<file path="src/rtl/lvds_pkg.sv">
// Shared types and lane-map helpers for the LVDS video packer.
// Word layout is four 7-bit lanes, lane k at bits [7k+6:7k].
package lvds_pkg;

  localparam int LANES  = 4;
  localparam int LANE_W = 7;
  localparam int WORD_W = LANES * LANE_W;

  typedef struct packed {
    logic de;
    logic hs;
    logic vs;
    logic first;
  } vtg_t;

  function automatic logic [WORD_W-1:0] pack_word(
    input logic [23:0] rgb,
    input logic        hs,
    input logic        vs,
    input logic        de,
    input logic        jeida
  );
    logic [7:0] r;
    logic [7:0] g;
    logic [7:0] b;
    r = rgb[23:16];
    g = rgb[15:8];
    b = rgb[7:0];
    // JEIDA moves the MSBs into the VESA low-bit slots
    if (jeida) begin
      r = {r[1:0], r[7:2]};
      g = {g[1:0], g[7:2]};
      b = {b[1:0], b[7:2]};
    end
    return {1'b0, b[7:6], g[7:6], r[7:6],
            de, vs, hs, b[5:2],
            b[1:0], g[5:1],
            g[0], r[5:0]};
  endfunction

  function automatic logic [WORD_W-1:0] idle_word(
    input logic hs_pol,
    input logic vs_pol
  );
    return pack_word(24'h0, ~hs_pol, ~vs_pol, 1'b0, 1'b0);
  endfunction

endpackage

</file>
<file path="src/rtl/lvds_vtg.sv">
// Video timing generator: h/v counters with active, FP, sync, BP order.
// Sync outputs are active-high; polarity is applied by the packer.
module lvds_vtg
  import lvds_pkg::*;
#(
  parameter int H_ACTIVE = 1024,
  parameter int H_FP     = 24,
  parameter int H_SYNC   = 136,
  parameter int H_BP     = 160,
  parameter int V_ACTIVE = 768,
  parameter int V_FP     = 3,
  parameter int V_SYNC   = 6,
  parameter int V_BP     = 29
) (
  input  logic clk,
  input  logic rst,
  input  logic en,
  output vtg_t tim
);

  localparam int HT = H_ACTIVE + H_FP + H_SYNC + H_BP;
  localparam int VT = V_ACTIVE + V_FP + V_SYNC + V_BP;
  localparam int HW = $clog2(HT + 1);
  localparam int VW = $clog2(VT + 1);

  localparam logic [HW-1:0] H_LAST = HW'(HT - 1);
  localparam logic [VW-1:0] V_LAST = VW'(VT - 1);
  localparam logic [HW-1:0] H_DE   = HW'(H_ACTIVE);
  localparam logic [HW-1:0] H_SS   = HW'(H_ACTIVE + H_FP);
  localparam logic [HW-1:0] H_SE   = HW'(H_ACTIVE + H_FP + H_SYNC);
  localparam logic [VW-1:0] V_DE   = VW'(V_ACTIVE);
  localparam logic [VW-1:0] V_SS   = VW'(V_ACTIVE + V_FP);
  localparam logic [VW-1:0] V_SE   = VW'(V_ACTIVE + V_FP + V_SYNC);

  logic [HW-1:0] h;
  logic [VW-1:0] v;

  always_ff @(posedge clk) begin
    if (!rst || !en) begin
      h <= '0;
      v <= '0;
    end else if (h == H_LAST) begin
      h <= '0;
      v <= (v == V_LAST) ? '0 : v + 1'b1;
    end else begin
      h <= h + 1'b1;
    end
  end

  always_comb begin
    tim       = '0;
    tim.de    = (h < H_DE) && (v < V_DE);
    tim.hs    = (h >= H_SS) && (h < H_SE);
    tim.vs    = (v >= V_SS) && (v < V_SE);
    tim.first = (h == '0) && (v == '0);
  end

endmodule

</file>
<file path="src/rtl/lvds_video_packer.sv">
// RGB stream to 28-bit 7:1 LVDS parallel word with internal timing.
// One cycle of latency from counter state to dat_out.
module lvds_video_packer
  import lvds_pkg::*;
#(
  parameter int H_ACTIVE  = 1024,
  parameter int H_FP      = 24,
  parameter int H_SYNC    = 136,
  parameter int H_BP      = 160,
  parameter int V_ACTIVE  = 768,
  parameter int V_FP      = 3,
  parameter int V_SYNC    = 6,
  parameter int V_BP      = 29,
  parameter int HS_POL    = 0,
  parameter int VS_POL    = 0,
  parameter int MAP_JEIDA = 0
) (
  input  logic        clkdiv,
  input  logic        rst,
  input  logic        en,
  input  logic [23:0] pix_data,
  input  logic        pix_valid,
  input  logic        pix_sof,
  output logic        pix_ready,
  output logic [27:0] dat_out,
  output logic        frame_start,
  output logic        underflow,
  output logic        sof_err,
  input  logic        clr_err
);

  localparam logic HS_ACT = (HS_POL != 0);
  localparam logic VS_ACT = (VS_POL != 0);
  localparam logic JEIDA  = (MAP_JEIDA != 0);
  localparam logic [WORD_W-1:0] IDLE = idle_word(HS_ACT, VS_ACT);

  vtg_t        tim;
  logic        run;
  logic        take;
  logic        starve;
  logic        sof_bad;
  logic        hs_lvl;
  logic        vs_lvl;
  logic [23:0] rgb;

  lvds_vtg #(
    .H_ACTIVE (H_ACTIVE),
    .H_FP     (H_FP),
    .H_SYNC   (H_SYNC),
    .H_BP     (H_BP),
    .V_ACTIVE (V_ACTIVE),
    .V_FP     (V_FP),
    .V_SYNC   (V_SYNC),
    .V_BP     (V_BP)
  ) u_vtg (
    .clk (clkdiv),
    .rst (rst),
    .en  (en),
    .tim (tim)
  );

  assign run       = en & rst;
  assign pix_ready = tim.de & run;
  assign take      = pix_ready & pix_valid;
  assign starve    = pix_ready & ~pix_valid;
  assign sof_bad   = take & (pix_sof != tim.first);
  assign rgb       = take ? pix_data : 24'h0;
  assign hs_lvl    = tim.hs ? HS_ACT : ~HS_ACT;
  assign vs_lvl    = tim.vs ? VS_ACT : ~VS_ACT;

  // Error flags: a new event in the same cycle beats clr_err
  always_ff @(posedge clkdiv) begin
    if (!rst) begin
      dat_out     <= IDLE;
      frame_start <= 1'b0;
      underflow   <= 1'b0;
      sof_err     <= 1'b0;
    end else begin
      dat_out     <= en ? pack_word(rgb, hs_lvl, vs_lvl, tim.de, JEIDA)
                        : IDLE;
      frame_start <= en & tim.first;
      underflow   <= starve | (underflow & ~clr_err);
      sof_err     <= sof_bad | (sof_err & ~clr_err);
    end
  end

endmodule

</file>
<file path="config.mk">
export PLATFORM = asap7
export DESIGN_NAME = lvds_video_packer
export DESIGN_NICKNAME = d
export VERILOG_FILES = /design/src/rtl/lvds_pkg.sv /design/src/rtl/lvds_vtg.sv /design/src/rtl/lvds_video_packer.sv
export SDC_FILE = /design/constraint.sdc
export NUM_CORES = 1
export LEC_CHECK = 0
export ABC_AREA = 0
export BUFFER_PORTS_ARGS = -buffer_cell BUFx2_ASAP7_75t_R
export CAP_MARGIN = 20
export CORE_MARGIN = 1
export CORE_UTILIZATION = 50
export CORNER = WC
export CTS_CLUSTER_DIAMETER = 30
export DETAILED_ROUTE_END_ITERATION = 8
export GPL_ROUTABILITY_DRIVEN = 0
export HOLD_SLACK_MARGIN = 8.0
export PLACE_DENSITY = 0.77
export SLEW_MARGIN = 20
export SYNTH_ARGS = -nofsm -noshare
export SYNTH_HDL_FRONTEND = slang
export SYNTH_SLANG_ARGS = --single-unit
</file>
<file path="constraint.sdc">
# times in ps, capacitances in fF
create_clock -name clkdiv -period 460 [get_ports clkdiv]
set_input_delay 23 -clock clkdiv [delete_from_list [all_inputs] [get_ports clkdiv]]
set_output_delay 23 -clock clkdiv [all_outputs]
set_load 5 [all_outputs]
</file>
Word-level counts from Yosys, hierarchy flattened
Index checks and enable logic that the tools add are counted.
{"block": "totals", "elab_cells": 46, "register_bits": 52, "input_bits": 30, "output_inout_bits": 32}
{"block": "classes", "bitwise_logic": 12, "n_mux": 3, "addsub": 2, "reduce_logical": 12, "n_lt_le_gt_ge": 6, "eq_ne": 3}
{"op": "$lt A11 B11 Y1 const B", "n": 2}
{"op": "$lt A10 B10 Y1 const B", "n": 2}
{"op": "$add A11 B1 Y11 const B", "n": 1}
{"op": "$eq A11 B11 Y1 const B", "n": 1}
{"op": "$ge A11 B11 Y1 const B", "n": 1}
{"op": "$logic_not A11 Y1", "n": 1}
{"op": "$add A10 B1 Y10 const B", "n": 1}
{"op": "$eq A10 B10 Y1 const B", "n": 1}
{"op": "$ge A10 B10 Y1 const B", "n": 1}
{"op": "$logic_not A10 Y1", "n": 1}
{"op": "$mux W10", "n": 1}
{"op": "$and A1 B1 Y1", "n": 8}
{"op": "$logic_and A1 B1 Y1", "n": 4}
{"op": "$reduce_and A3 Y1", "n": 1}
{"op": "$logic_not A1 Y1", "n": 2}
{"op": "$mux W1", "n": 2}
{"op": "$not A1 Y1", "n": 2}
{"op": "$or A1 B1 Y1", "n": 2}
{"op": "$reduce_and A2 Y1", "n": 1}
{"op": "$reduce_or A2 Y1", "n": 1}
{"op": "$logic_or A1 B1 Y1", "n": 1}
{"op": "$ne A1 B1 Y1", "n": 1}

Depth between registers and ports, before layout
Gate-level depths: netlist (run 1).
{"block": "logic_depth", "ltp_word": 6, "ltp_mapped": 7, "ltp_nobuf": 4}

Hierarchy
A second synthesis (run 1) with hierarchy kept.
{"block": "unflattened", "hier_cells": 229, "area_unflattened_um2": 30.326}
{"module": "lvds_vtg", "n_inst": 1, "cells_per_inst": 123, "area_each_um2": 16.198}
{"module": "lvds_video_packer", "n_inst": 1, "cells_per_inst": 106, "area_each_um2": 14.128}

Least setup slack after synthesis (run 1)
OpenSTA, ideal clock, no wires.
{"block": "synth_path", "kind": "reg-to-reg", "from": "register u_vtg.h[3]", "to": "register u_vtg.h[10]", "t_arrival_ps": 378.4, "stages_incl_launch_ff": 6, "required_time_ps": 431.9, "setup_ps": 28.1, "synth_period_minus_slack_ps": 406.5, "slack_ps": 53.5, "path_cell_list": "DFFHQNx1 OR5x1 BUFx6f OR5x2 XOR2x2 AND2x2"}
{"block": "synth_between", "elab_chain_len": 2, "word_cells_on_any_way": 3, "classes_between": "1 x add/sub; 1 x eq/ne; 1 x reduce/logical"}
{"item": "from (decl)", "line_no": "lvds_vtg.sv:35", "text": "logic [HW-1:0] h;"}
{"item": "from (signal assigned)", "line_no": "lvds_vtg.sv:46", "text": "h <= h + 1'b1;"}
{"item": "branches (longest 2 deep; another with $add A11 B1 Y11)"}
Several ways; the timed one is not identified.
A chain may end at the register's enable or synchronous reset.

Worst setup path in the final report (run 1)
{"block": "layout_path", "from": "register u_vtg.h[2]", "to": "register u_vtg.h[10]"}
The elaborated chain is that of the path after synthesis.

==> summary.md, run 1 <==
| Metric | Value |
|---|---|
| Starting density of the core | 0.518 |
| Fmax | 2370 MHz |
| Family with the most delay on the worst path | simple AND/OR/NAND/NOR gates |
| # diodes | 0 |
| Unrepaired setup endpoints after global routing | no |
| Cell Pwr Density | 4370 mW/mm2 |
| M4 wire len | between 90 and 100 um |
| Post-CTS sizing | 0 |
| Area of the multi-input gates | 14.1 um2 |
| M3 wire length | between 300 and 400 um |
| Cell Area, Placed | 37.7 um2 |
| Worst path buffer plus inverter count | 0 |
| Syn. warnings | 1 |
| Sw Ratio | 0.223 |
| Worst path max stage delay | approximately 120 ps |
| Clk Latency, worst-skew pair | ~85 ps |
| Cells after DPL | about 360 |
| Final hold violation count | 0 |
| CTS tree | done |
| Syn Inst Count | between 200 and 250 |
| Setup-failing EPs final | 0 |
| Number of H-tree levels | 2 |
| Total GRT Usage | 0.0832 |
| Switching pwr | 0.0430 mW |
| Clock Sinks | between 50 and 60 |
| Wire length of the first global-routing pass | between 1 and 1.5 mm |
| Most frequent cells in the layout | BUFx2, DFFHQNx1, INVx1 |
| Mean number of vias per cell | 5.79 |
| Power Total | around 0.19 mW |
| CP Class | flip-flop to flip-flop |
| Post-Layout Cell Count | ~440 |
| Share of layout cells above drive strength 1 | 0.556 |
| DR pass1 iterations | 3 |
| DRT iter0 DRCs | 44 |
| Area grow syn2layout | 35.6% |
| Clock transition at the registers of the reported paths | 69 ps |
| Commonest non-fill, non-tap cell in the layout | BUFx2 |
| Vias | 2541 |
| I/O Buffers | 60 |
| M2 WL | about 250 um |
| Slowest stage cell, crit path | OR5x1 |
| Residual DRC | 0 |
| Number of global-route vias before repair | 2454 |
| DR WL/cell | around 1.6 um |
| Largest net degree at the start of global routing | 16 |
| Reg2reg setup slack | 39 ps |
| Worst hold stages | 4 |
| Netlist cell types | 38 |
| TritonCTS Buffers | 5 |
| Final #Nets | roughly 400 |
| Die Ht | just over 10 um |
| Seq pwr share | 0.546 |
| Worst Setup SP | u_vtg.h[2] |
| Yosys reg bits | between 50 and 60 |
| # Max-Cap Violations | 0 |
| Setup_tns | 0 ps |
| Post-CTS Setup Inserts | 0 |
| Reg area | 14.9 um2 |
| Highest fanout seen on the critical path | 7 |
| Clock Path Buffers | 2 |
| Startpoint types | flip-flop |
| R2r startpoint | u_vtg.h[2] |
| Synthesized area per cell | 0.133 um2 |
| Sequential area share after synthesis | 0.456 |
| Drt total wl | ~700 um |
| # fillers | roughly 280 |
| Timing endpoint of the critical path | u_vtg.h[10] |
| Global route total overflow | 0 |
| Slew @ Worst Pin | between 100 and 150 ps |
| Hold Buf Count CTS | 72 |
| Clock share of power | 0.330 |
| Fin crit share | 0.915 |
| Post-place setup slack | 45.5 ps |
| Rows | 29 |
| Peak supply drop | 1.76 mV |
| Die width | about 10 um |
| Syn nets | roughly 280 |
| P_int | between 0.1 and 0.15 mW |
| Outcome | completed |
| Clock skew | 9.14 ps |
| CP endpoint kind | flip-flop |
| Crit. path cell count | 4 |
| Die area | 102 um2 |
| Leak | 606 nW |
| I/O pin total | 62 |
| DRT antenna net count | 0 |
| Clk root buf | BUFx2 |
| WP data arrival | 494 ps |
| CP Data Required Time | 533 ps |
| Slew Limit Fails | 0 |
| Setup ws final | about 39 ps |
| HP Class | input port to flip-flop |
| Capturing point of the worst reg2reg path | u_vtg.h[10] |
| HPWL Detailed | between 400 and 500 um |
| Core outline area | approximately 63 um2 |
| Rel. slew slack | 0.598 |
| Synth Cell Area | approximately 33 um2 |
| Comb pwr share | 0.124 |
| Worst-path cell chain | OR5x1 -> OR5x2 -> XOR2x2 -> AND2x2 |
| Final Critical Period | 421 ps |
| Cell area after layout | ~44 um2 |
| R2R cell count | 4 |
==> state kept, by name (all words and copies together) (netlist names) <==
name	flops
dat_out	27
frame_start	1
sof_err	1
u_vtg.h	11
u_vtg.v	10
underflow	1
==> worst register-to-register path, stage delays in order (launching register included) <==
cell	delay, ps
DFFHQNx1	111
OR5x1	116
OR5x2	101
XOR2x2	54
AND2x2	28
==> power groups by stage <==
stage | Clock, mW | Sequential [mW] | Combinational (mW)
3_5_place_dp | 0 | 0.110 | 0.0162
3_3_place_gp | 0 | 0.110 | 0.0161
6_report | 0.0638 | 0.105 | 0.0240
5_1_grt | 0.0669 | 0.106 | 0.0250
2_1_floorplan | 0 | 0.110 | 0.00978
4_1_cts | 0.0643 | 0.105 | 0.0232
==> kinds of logic after synthesis <==
family | after synthesis | synth area share
AO/OA/AOI/OAI | 21 | 0.0925
buffers and inverters | 61 | 0.109
other | 1 | 0.00134
flip-flops | 51 | 0.456
XOR/XNOR | 4 | 0.0197
AND/OR/NAND/NOR | 108 | 0.321
==> final cells by class <==
cell class,instances,share of cell area
clock buffers,8,0.0234
inverters,43,0.0425
multi-input cells,133,0.320
flip-flops and latches,51,0.336
well taps,58,0.0382
tie cells,1,0.000989
repair buffers,145,0.239
==> per-layer routing <==
layer  GRT usage  vias to the layer above  share of wire
M5        0.0173                        0          0.023
M1             -                     1065              -
M3         0.172                      148           0.48
M7             0                        -              0
M6             0                        0              0
M2         0.181                     1308           0.36
M4        0.0333                       20           0.13
==> worst min path at each step <==
stage,to,slack [ps],start
floorplan,underflow,34,rst
global placement,dat_out[13],60,pix_data[1]
detailed placement,dat_out[21],60,pix_data[22]
CTS,dat_out[0],8,pix_data[16]
global route,dat_out[0],8,pix_data[16]
finish,dat_out[0],13,pix_data[16]
==> metrics by stage <==
step / util / hold slack (ps)
CTS: 0.698 / 8.02
global route: 0.702 / 7.66
floorplan: - / 33.9
global placement: 0.598 / 59.7
finish: 0.702 / 13.5
detailed placement: 0.598 / 60.0
==> synthesized netlist by cell type (all sizes together) <==
cell / number / share of area
AOI21: 1 / 0.0036
NOR2: 6 / 0.018
INV: 43 / 0.058
AND4: 6 / 0.019
AO21: 4 / 0.011
OA211: 2 / 0.0071
NAND3: 2 / 0.0098
OA21: 3 / 0.0094
DFFHQN: 51 / 0.46
TIELO: 1 / 0.0013
AO22: 1 / 0.0040
OR3: 5 / 0.013
OAI21: 3 / 0.011
AND3: 22 / 0.060
OR5: 6 / 0.022
AO31: 3 / 0.021
NAND2: 9 / 0.024
OR4: 8 / 0.025
AND2: 32 / 0.086
OA31: 2 / 0.013
NOR3: 2 / 0.0098
AOI22: 1 / 0.0045
OR2: 5 / 0.016
AND5: 5 / 0.018
XOR2: 3 / 0.015
XNOR2: 1 / 0.0049
BUF: 18 / 0.052
AO211: 1 / 0.0071
Note: power is estimated with default switching activity, not from simulation.
==> inputs of run 2 (changes only) <==
--- a/config.mk
+++ b/config.mk
@@ -8,3 +8,2 @@
 export ABC_AREA = 0
-export BUFFER_PORTS_ARGS = -buffer_cell BUFx2_ASAP7_75t_R
 export CAP_MARGIN = 20
@@ -15,5 +14,6 @@
 export DETAILED_ROUTE_END_ITERATION = 8
+export DONT_BUFFER_PORTS = 1
 export GPL_ROUTABILITY_DRIVEN = 0
 export HOLD_SLACK_MARGIN = 8.0
-export PLACE_DENSITY = 0.77
+export PLACE_DENSITY = 0.69
 export SLEW_MARGIN = 20
==> constraint.sdc (replaced) <==
# times in ps, capacitances in fF
create_clock -name clkdiv -period 460 [get_ports clkdiv]
set_input_delay 69 -clock clkdiv [delete_from_list [all_inputs] [get_ports clkdiv]]
set_output_delay 69 -clock clkdiv [all_outputs]
set_load 5 [all_outputs]
==> summary.md, run 2 (synthesis gave the netlist of run 1 again) <==
| Metric | Value |
|---|---|
| Outcome | completed |
| Fmax | roughly 2400 MHz |
| Commonest non-fill, non-tap cell in the layout | BUFx2 |
| Total GRT Usage | 0.0715 |
| Highest fanout seen on the critical path | 7 |
| WP data arrival | just under 500 ps |
| Sw Ratio | 0.245 |
| Worst hold stages | 3 |
| Clock Sinks | just over 50 |
| Reg2reg setup slack | ~41 ps |
| Clock Path Buffers | 2 |
| Number of global-route vias before repair | 2074 |
| Startpoint types | flip-flop |
| Global route total overflow | 0 |
| DRT iter0 DRCs | 40 |
| DR pass1 iterations | 2 |
| Largest Register | dat_out |
| Rows | 29 |
| Largest net degree at the start of global routing | 25 |
| P_int | about 0.13 mW |
| Die width | between 10 and 15 um |
| Residual DRC | 0 |
| HP Class | input port to flip-flop |
| Setup-failing EPs final | 0 |
| Peak supply drop | around 1.2 mV |
| Clk root buf | BUFx2 |
| R2R cell count | 4 |
| Mean number of vias per cell | approximately 6.1 |
| Biggest regs | dat_out: 27 flops, u_vtg.h: 11 flops, u_vtg.v: 10 flops |
| Wire length of the first global-routing pass | slightly above 900 um |
| Cell Pwr Density | between 4000 and 5000 mW/mm2 |
| Die Ht | roughly 10 um |
| Hold endpoint | u_vtg.v[1] |
| Drt total wl | between 500 and 600 um |
| R2r startpoint | u_vtg.h[2] |
| Slowest stage cell, crit path | OR5x1 |
| Clock skew | roughly 9.1 ps |
| Post-CTS sizing | 0 |
| Capturing point of the worst reg2reg path | u_vtg.h[10] |
| Number of flip-flops in the largest register | 27 |
| Comb pwr share | 0.089 |
| Unrepaired setup endpoints after global routing | no |
| Clk Latency, worst-skew pair | 88 ps |
| Slew Limit Fails | 0 |
| Setup_tns | 0 ps |
| Starting density of the core | 0.518 |
| # fillers | 293 |
| I/O pin total | 62 |
| Beginning of the worst hold path | en |
| Most frequent cells in the layout | BUFx2, DFFHQNx1, INVx1 |
| # Max-Cap Violations | 0 |
| Hold Buf Count CTS | 52 |
| DR WL/cell | roughly 1.6 um |
| Share of layout cells above drive strength 1 | 0.431 |
| # diodes | 0 |
| Final #Nets | ~330 |
| Power Total | about 0.17 mW |
| CP Data Required Time | roughly 540 ps |
| Slew @ Worst Pin | 128 ps |
| I/O Buffers | 0 |
| Fin crit share | 0.912 |
| Seq pwr share | 0.611 |
| Vias | about 2.2k |
| DRT antenna net count | 0 |
| Number of H-tree levels | 2 |
| Worst-path cell chain | OR5x1 -> OR5x2 -> XOR2x2 -> AND2x2 |
| Post-CTS Setup Inserts | 0 |
| Final hold violation count | 0 |
| CP endpoint kind | flip-flop |
| Worst path max stage delay | ~120 ps |
| Switching pwr | between 0.04 and 0.05 mW |
| Rel. slew slack | 0.601 |
| Clock share of power | 0.301 |
| TritonCTS Buffers | 5 |
| Final hold slack | 17.1 ps |
| CP Class | flip-flop to flip-flop |
| Die area | 102 um2 |
| Area grow syn2layout | 15.9% |
| Leak | between 400 and 500 nW |
| Final Critical Period | roughly 420 ps |
| Clock transition at the registers of the reported paths | between 70 and 80 ps |
| CTS tree | done |
| Core outline area | 63.0 um2 |
| HPWL Detailed | between 300 and 400 um |
## run 2: changes by cell type in the layout (fill, tap and decap cells not counted)
cell and delta:
BUFx2 -84, BUFx4f -2, BUFx10 +1, BUFx24 -1, INVx3 +1, INVx5 +1
## run 2: critical path: cells and delay by family, from the launching register on
family / cells / cell delay, ps
DFF: 1 / 111
xor gates and xnor gates: 1 / 54
and+or+nand+nor: 3 / 242
## run 2: cell type report
class,instances,area [um2],share of cell area
Sequential cell,51,14.9,0.393
Multi-Input combinational cell,133,14.1,0.374
Timing Repair Buffer,61,4.45,0.118
Inverter,43,1.88,0.0497
Tap cell,58,1.69,0.0447
Clock buffer,6,0.569,0.0150
Clock inverter,2,0.175,0.00463
Tie cell,1,0.0437,0.00116
## run 2: worst max-delay path by stage
| stage | from | cells past startpoint | to |
|---|---|---|---|
| final | u_vtg.h[2] | 4 | u_vtg.h[10] |
| after global routing | u_vtg.v[8] | 5 | dat_out[12] |
| after CTS | u_vtg.h[2] | 4 | u_vtg.h[10] |
| after detailed placement | u_vtg.h[2] | 4 | u_vtg.h[10] |
| after global placement | u_vtg.h[2] | 4 | u_vtg.h[10] |
| after floorplan | u_vtg.h[3] | 5 | u_vtg.h[10] |
## run 2: per-stage QoR
step	setup WS, ps	utilization	cells	area, um2
2_1_floorplan	53.5	-	246	32.6
3_3_place_gp	49.6	0.528	295	33.3
3_5_place_dp	46.8	0.528	295	33.3
4_1_cts	41.5	0.600	355	37.8
5_1_grt	23.9	0.600	355	37.8
6_report	40.6	0.600	355	37.8
## run 2: power groups by stage
stage	registers [mW]	clock network, mW	logic [mW]
floorplan	0.110	0	0.00978
global route	0.106	0.0557	0.0159
global placement	0.110	0	0.0107
CTS	0.105	0.0524	0.0153
finish	0.105	0.0519	0.0153
detailed placement	0.110	0	0.0108
## run 2: metal layers
metal | wire length (um) | share of wire | GRT usage | up-vias
M6 | 0 | 0 | 0 | 0
M5 | 20 | 0.034 | 0.0241 | 0
M7 | 0 | 0 | 0 | -
M2 | 218 | 0.37 | 0.161 | 1112
M4 | 87 | 0.15 | 0.0324 | 28
M3 | 257 | 0.44 | 0.133 | 142
M1 | - | - | - | 897
==> inputs of run 3 (changes only) <==
PLACE_DENSITY = 0.68   (was 0.69)
==> summary.md, run 3 (synthesis gave the netlist of run 1 again) <==
| Metric | Value |
|---|---|
| Clk Latency, worst-skew pair | ~85 ps |
| Worst hold stages | 3 |
| CP Data Required Time | roughly 530 ps |
| Die width | 10.1 um |
| DR pass1 iterations | 4 |
| Final #Nets | 327 |
| Drt total wl | 572 um |
| # Max-Cap Violations | 0 |
| Residual DRC | 0 |
| Fmax | ~2400 MHz |
| Number of global-route vias before repair | 1971 |
| M3 wire length | ~260 um |
| Mean number of vias per cell | between 6 and 7 |
| Rel. slew slack | 0.594 |
| Slew Limit Fails | 0 |
| CTS tree | done |
| I/O pin total | between 60 and 70 |
| TritonCTS Buffers | 5 |
| Die Ht | about 10 um |
| Wire length of the first global-routing pass | about 900 um |
| Share of layout cells above drive strength 1 | 0.431 |
| Post-CTS sizing | 0 |
| DRT iter0 DRCs | 62 |
| Global route total overflow | 0 |
| Clock Sinks | 51 |
| Unrepaired setup endpoints after global routing | no |
| Final Critical Period | between 400 and 500 ps |
| Post-CTS Setup Inserts | 0 |
| Seq pwr share | 0.587 |
| WP data arrival | about 490 ps |
| Most frequent cells in the layout | BUFx2, DFFHQNx1, INVx1 |
| Clock Path Buffers | 2 |
| Final hold violation count | 0 |
| R2R cell count | 4 |
| Worst-path cell chain | OR5x1 -> OR5x2 -> XOR2x2 -> AND2x2 |
| Comb pwr share | 0.086 |
| Clock transition at the registers of the reported paths | approximately 70 ps |
| Sw Ratio | 0.226 |
| # diodes | 0 |
| Highest fanout seen on the critical path | 7 |
| Die area | just over 100 um2 |
| DR WL/cell | approximately 1.6 um |
| Commonest non-fill, non-tap cell in the layout | BUFx2 |
| CP Class | flip-flop to flip-flop |
| Core outline area | around 63 um2 |
| Starting density of the core | 0.518 |
| Outcome | completed |
| CP endpoint kind | flip-flop |
| Number of flip-flops in the largest register | 27 |
| DRT antenna net count | 0 |
| Worst path max stage delay | 116 ps |
| Clock share of power | 0.327 |
| Cells after DPL | 295 |
| Rows | 29 |
| Setup-failing EPs final | 0 |
| Biggest regs | dat_out: 27 flops, u_vtg.h: 11 flops, u_vtg.v: 10 flops |
| Startpoint types | flip-flop |
| Post-Layout Cell Count | 355 |
| I/O Buffers | 0 |
| Slowest stage cell, crit path | OR5x1 |
| Switching pwr | between 0.04 and 0.05 mW |
| Peak supply drop | roughly 2.5 mV |
| HPWL Detailed | 391 um |
| Hold Buf Count CTS | 51 |
| Clock skew | 8.93 ps |
| Power Total | between 0.15 and 0.2 mW |
| M2 WL | ~210 um |
| Fin crit share | 0.914 |
| Total GRT Usage | 0.0691 |
| Largest Register | dat_out |
| Leak | roughly 500 nW |
| Cell Pwr Density | between 4000 and 5000 mW/mm2 |
| Largest net degree at the start of global routing | 25 |
| Vias | ~2.2k |
| Clk root buf | BUFx2 |
| Layout Utilization | 0.604 |
| M4 wire len | ~82 um |
| Area grow syn2layout | 16.5% |
| Number of H-tree levels | 2 |
| P_int | between 0.1 and 0.15 mW |
| HP Class | input port to flip-flop |
| Setup_tns | 0 ps |
| Slew @ Worst Pin | approximately 130 ps |
==> run 3: changes by cell type in the layout (fill, tap and decap cells not counted) <==
| cell | previous run | this run |
|---|---|---|
| BUFx2 | 66 | 67 |
| BUFx10 | 1 | 0 |
| INVx5 | 1 | 0 |
| BUFx24 | 0 | 1 |
==> run 3: worst paths after layout <==
| check | slack [ps] | start | end |
|---|---|---|---|
| min reg2reg | 107 | u_vtg.h[2] | u_vtg.h[2] |
| min | 21 | en | u_vtg.v[1] |
| max reg2reg | 40 | u_vtg.h[2] | u_vtg.h[10] |
| max | 40 | u_vtg.h[2] | u_vtg.h[10] |
==> run 3: area by class of cell <==
type,count,area (um2)
fill,293,25.0
sequential,51,14.9
multi-input combinational,133,14.1
timing repair buffer,62,4.52
inverter,43,1.88
tap,58,1.69
clock buffer,6,0.802
clock inverter,1,0.0729
tie,1,0.0437
==> run 3: power by group through the flow <==
| stage | Combinational (mW) | Clock [mW] | Sequential [mW] |
|---|---|---|---|
| 2_1_floorplan | 0.00978 | 0 | 0.110 |
| 3_3_place_gp | 0.0107 | 0 | 0.110 |
| 3_5_place_dp | 0.0107 | 0 | 0.110 |
| 4_1_cts | 0.0152 | 0.0591 | 0.105 |
| 5_1_grt | 0.0161 | 0.0615 | 0.106 |
| 6_report | 0.0154 | 0.0587 | 0.105 |
==> run 3: per-layer routing <==
metal,global-route usage,part of all wire,up-vias
M1,-,-,898
M3,0.131,0.45,128
M2,0.152,0.37,1114
M4,0.0349,0.14,22
M7,0,0,-
M5,0.0211,0.031,0
M6,0,0,0
==> run 3: worst max-delay path: cells and delay by family (launching register included) <==
family,cells,cell delay (ps)
simple gates,3,242
xor+xnor,1,54
flops,1,111
==> run 3: per-stage QoR <==
stage	hold WS, ps	cell area [um2]	worst slack [ps]
floorplan	79.9	32.6	53.5
CTS	8.77	37.9	39.9
global placement	80.1	33.3	49.7
global route	20.1	38.0	31.8
finish	20.7	38.0	39.5
detailed placement	80.2	33.3	45.4
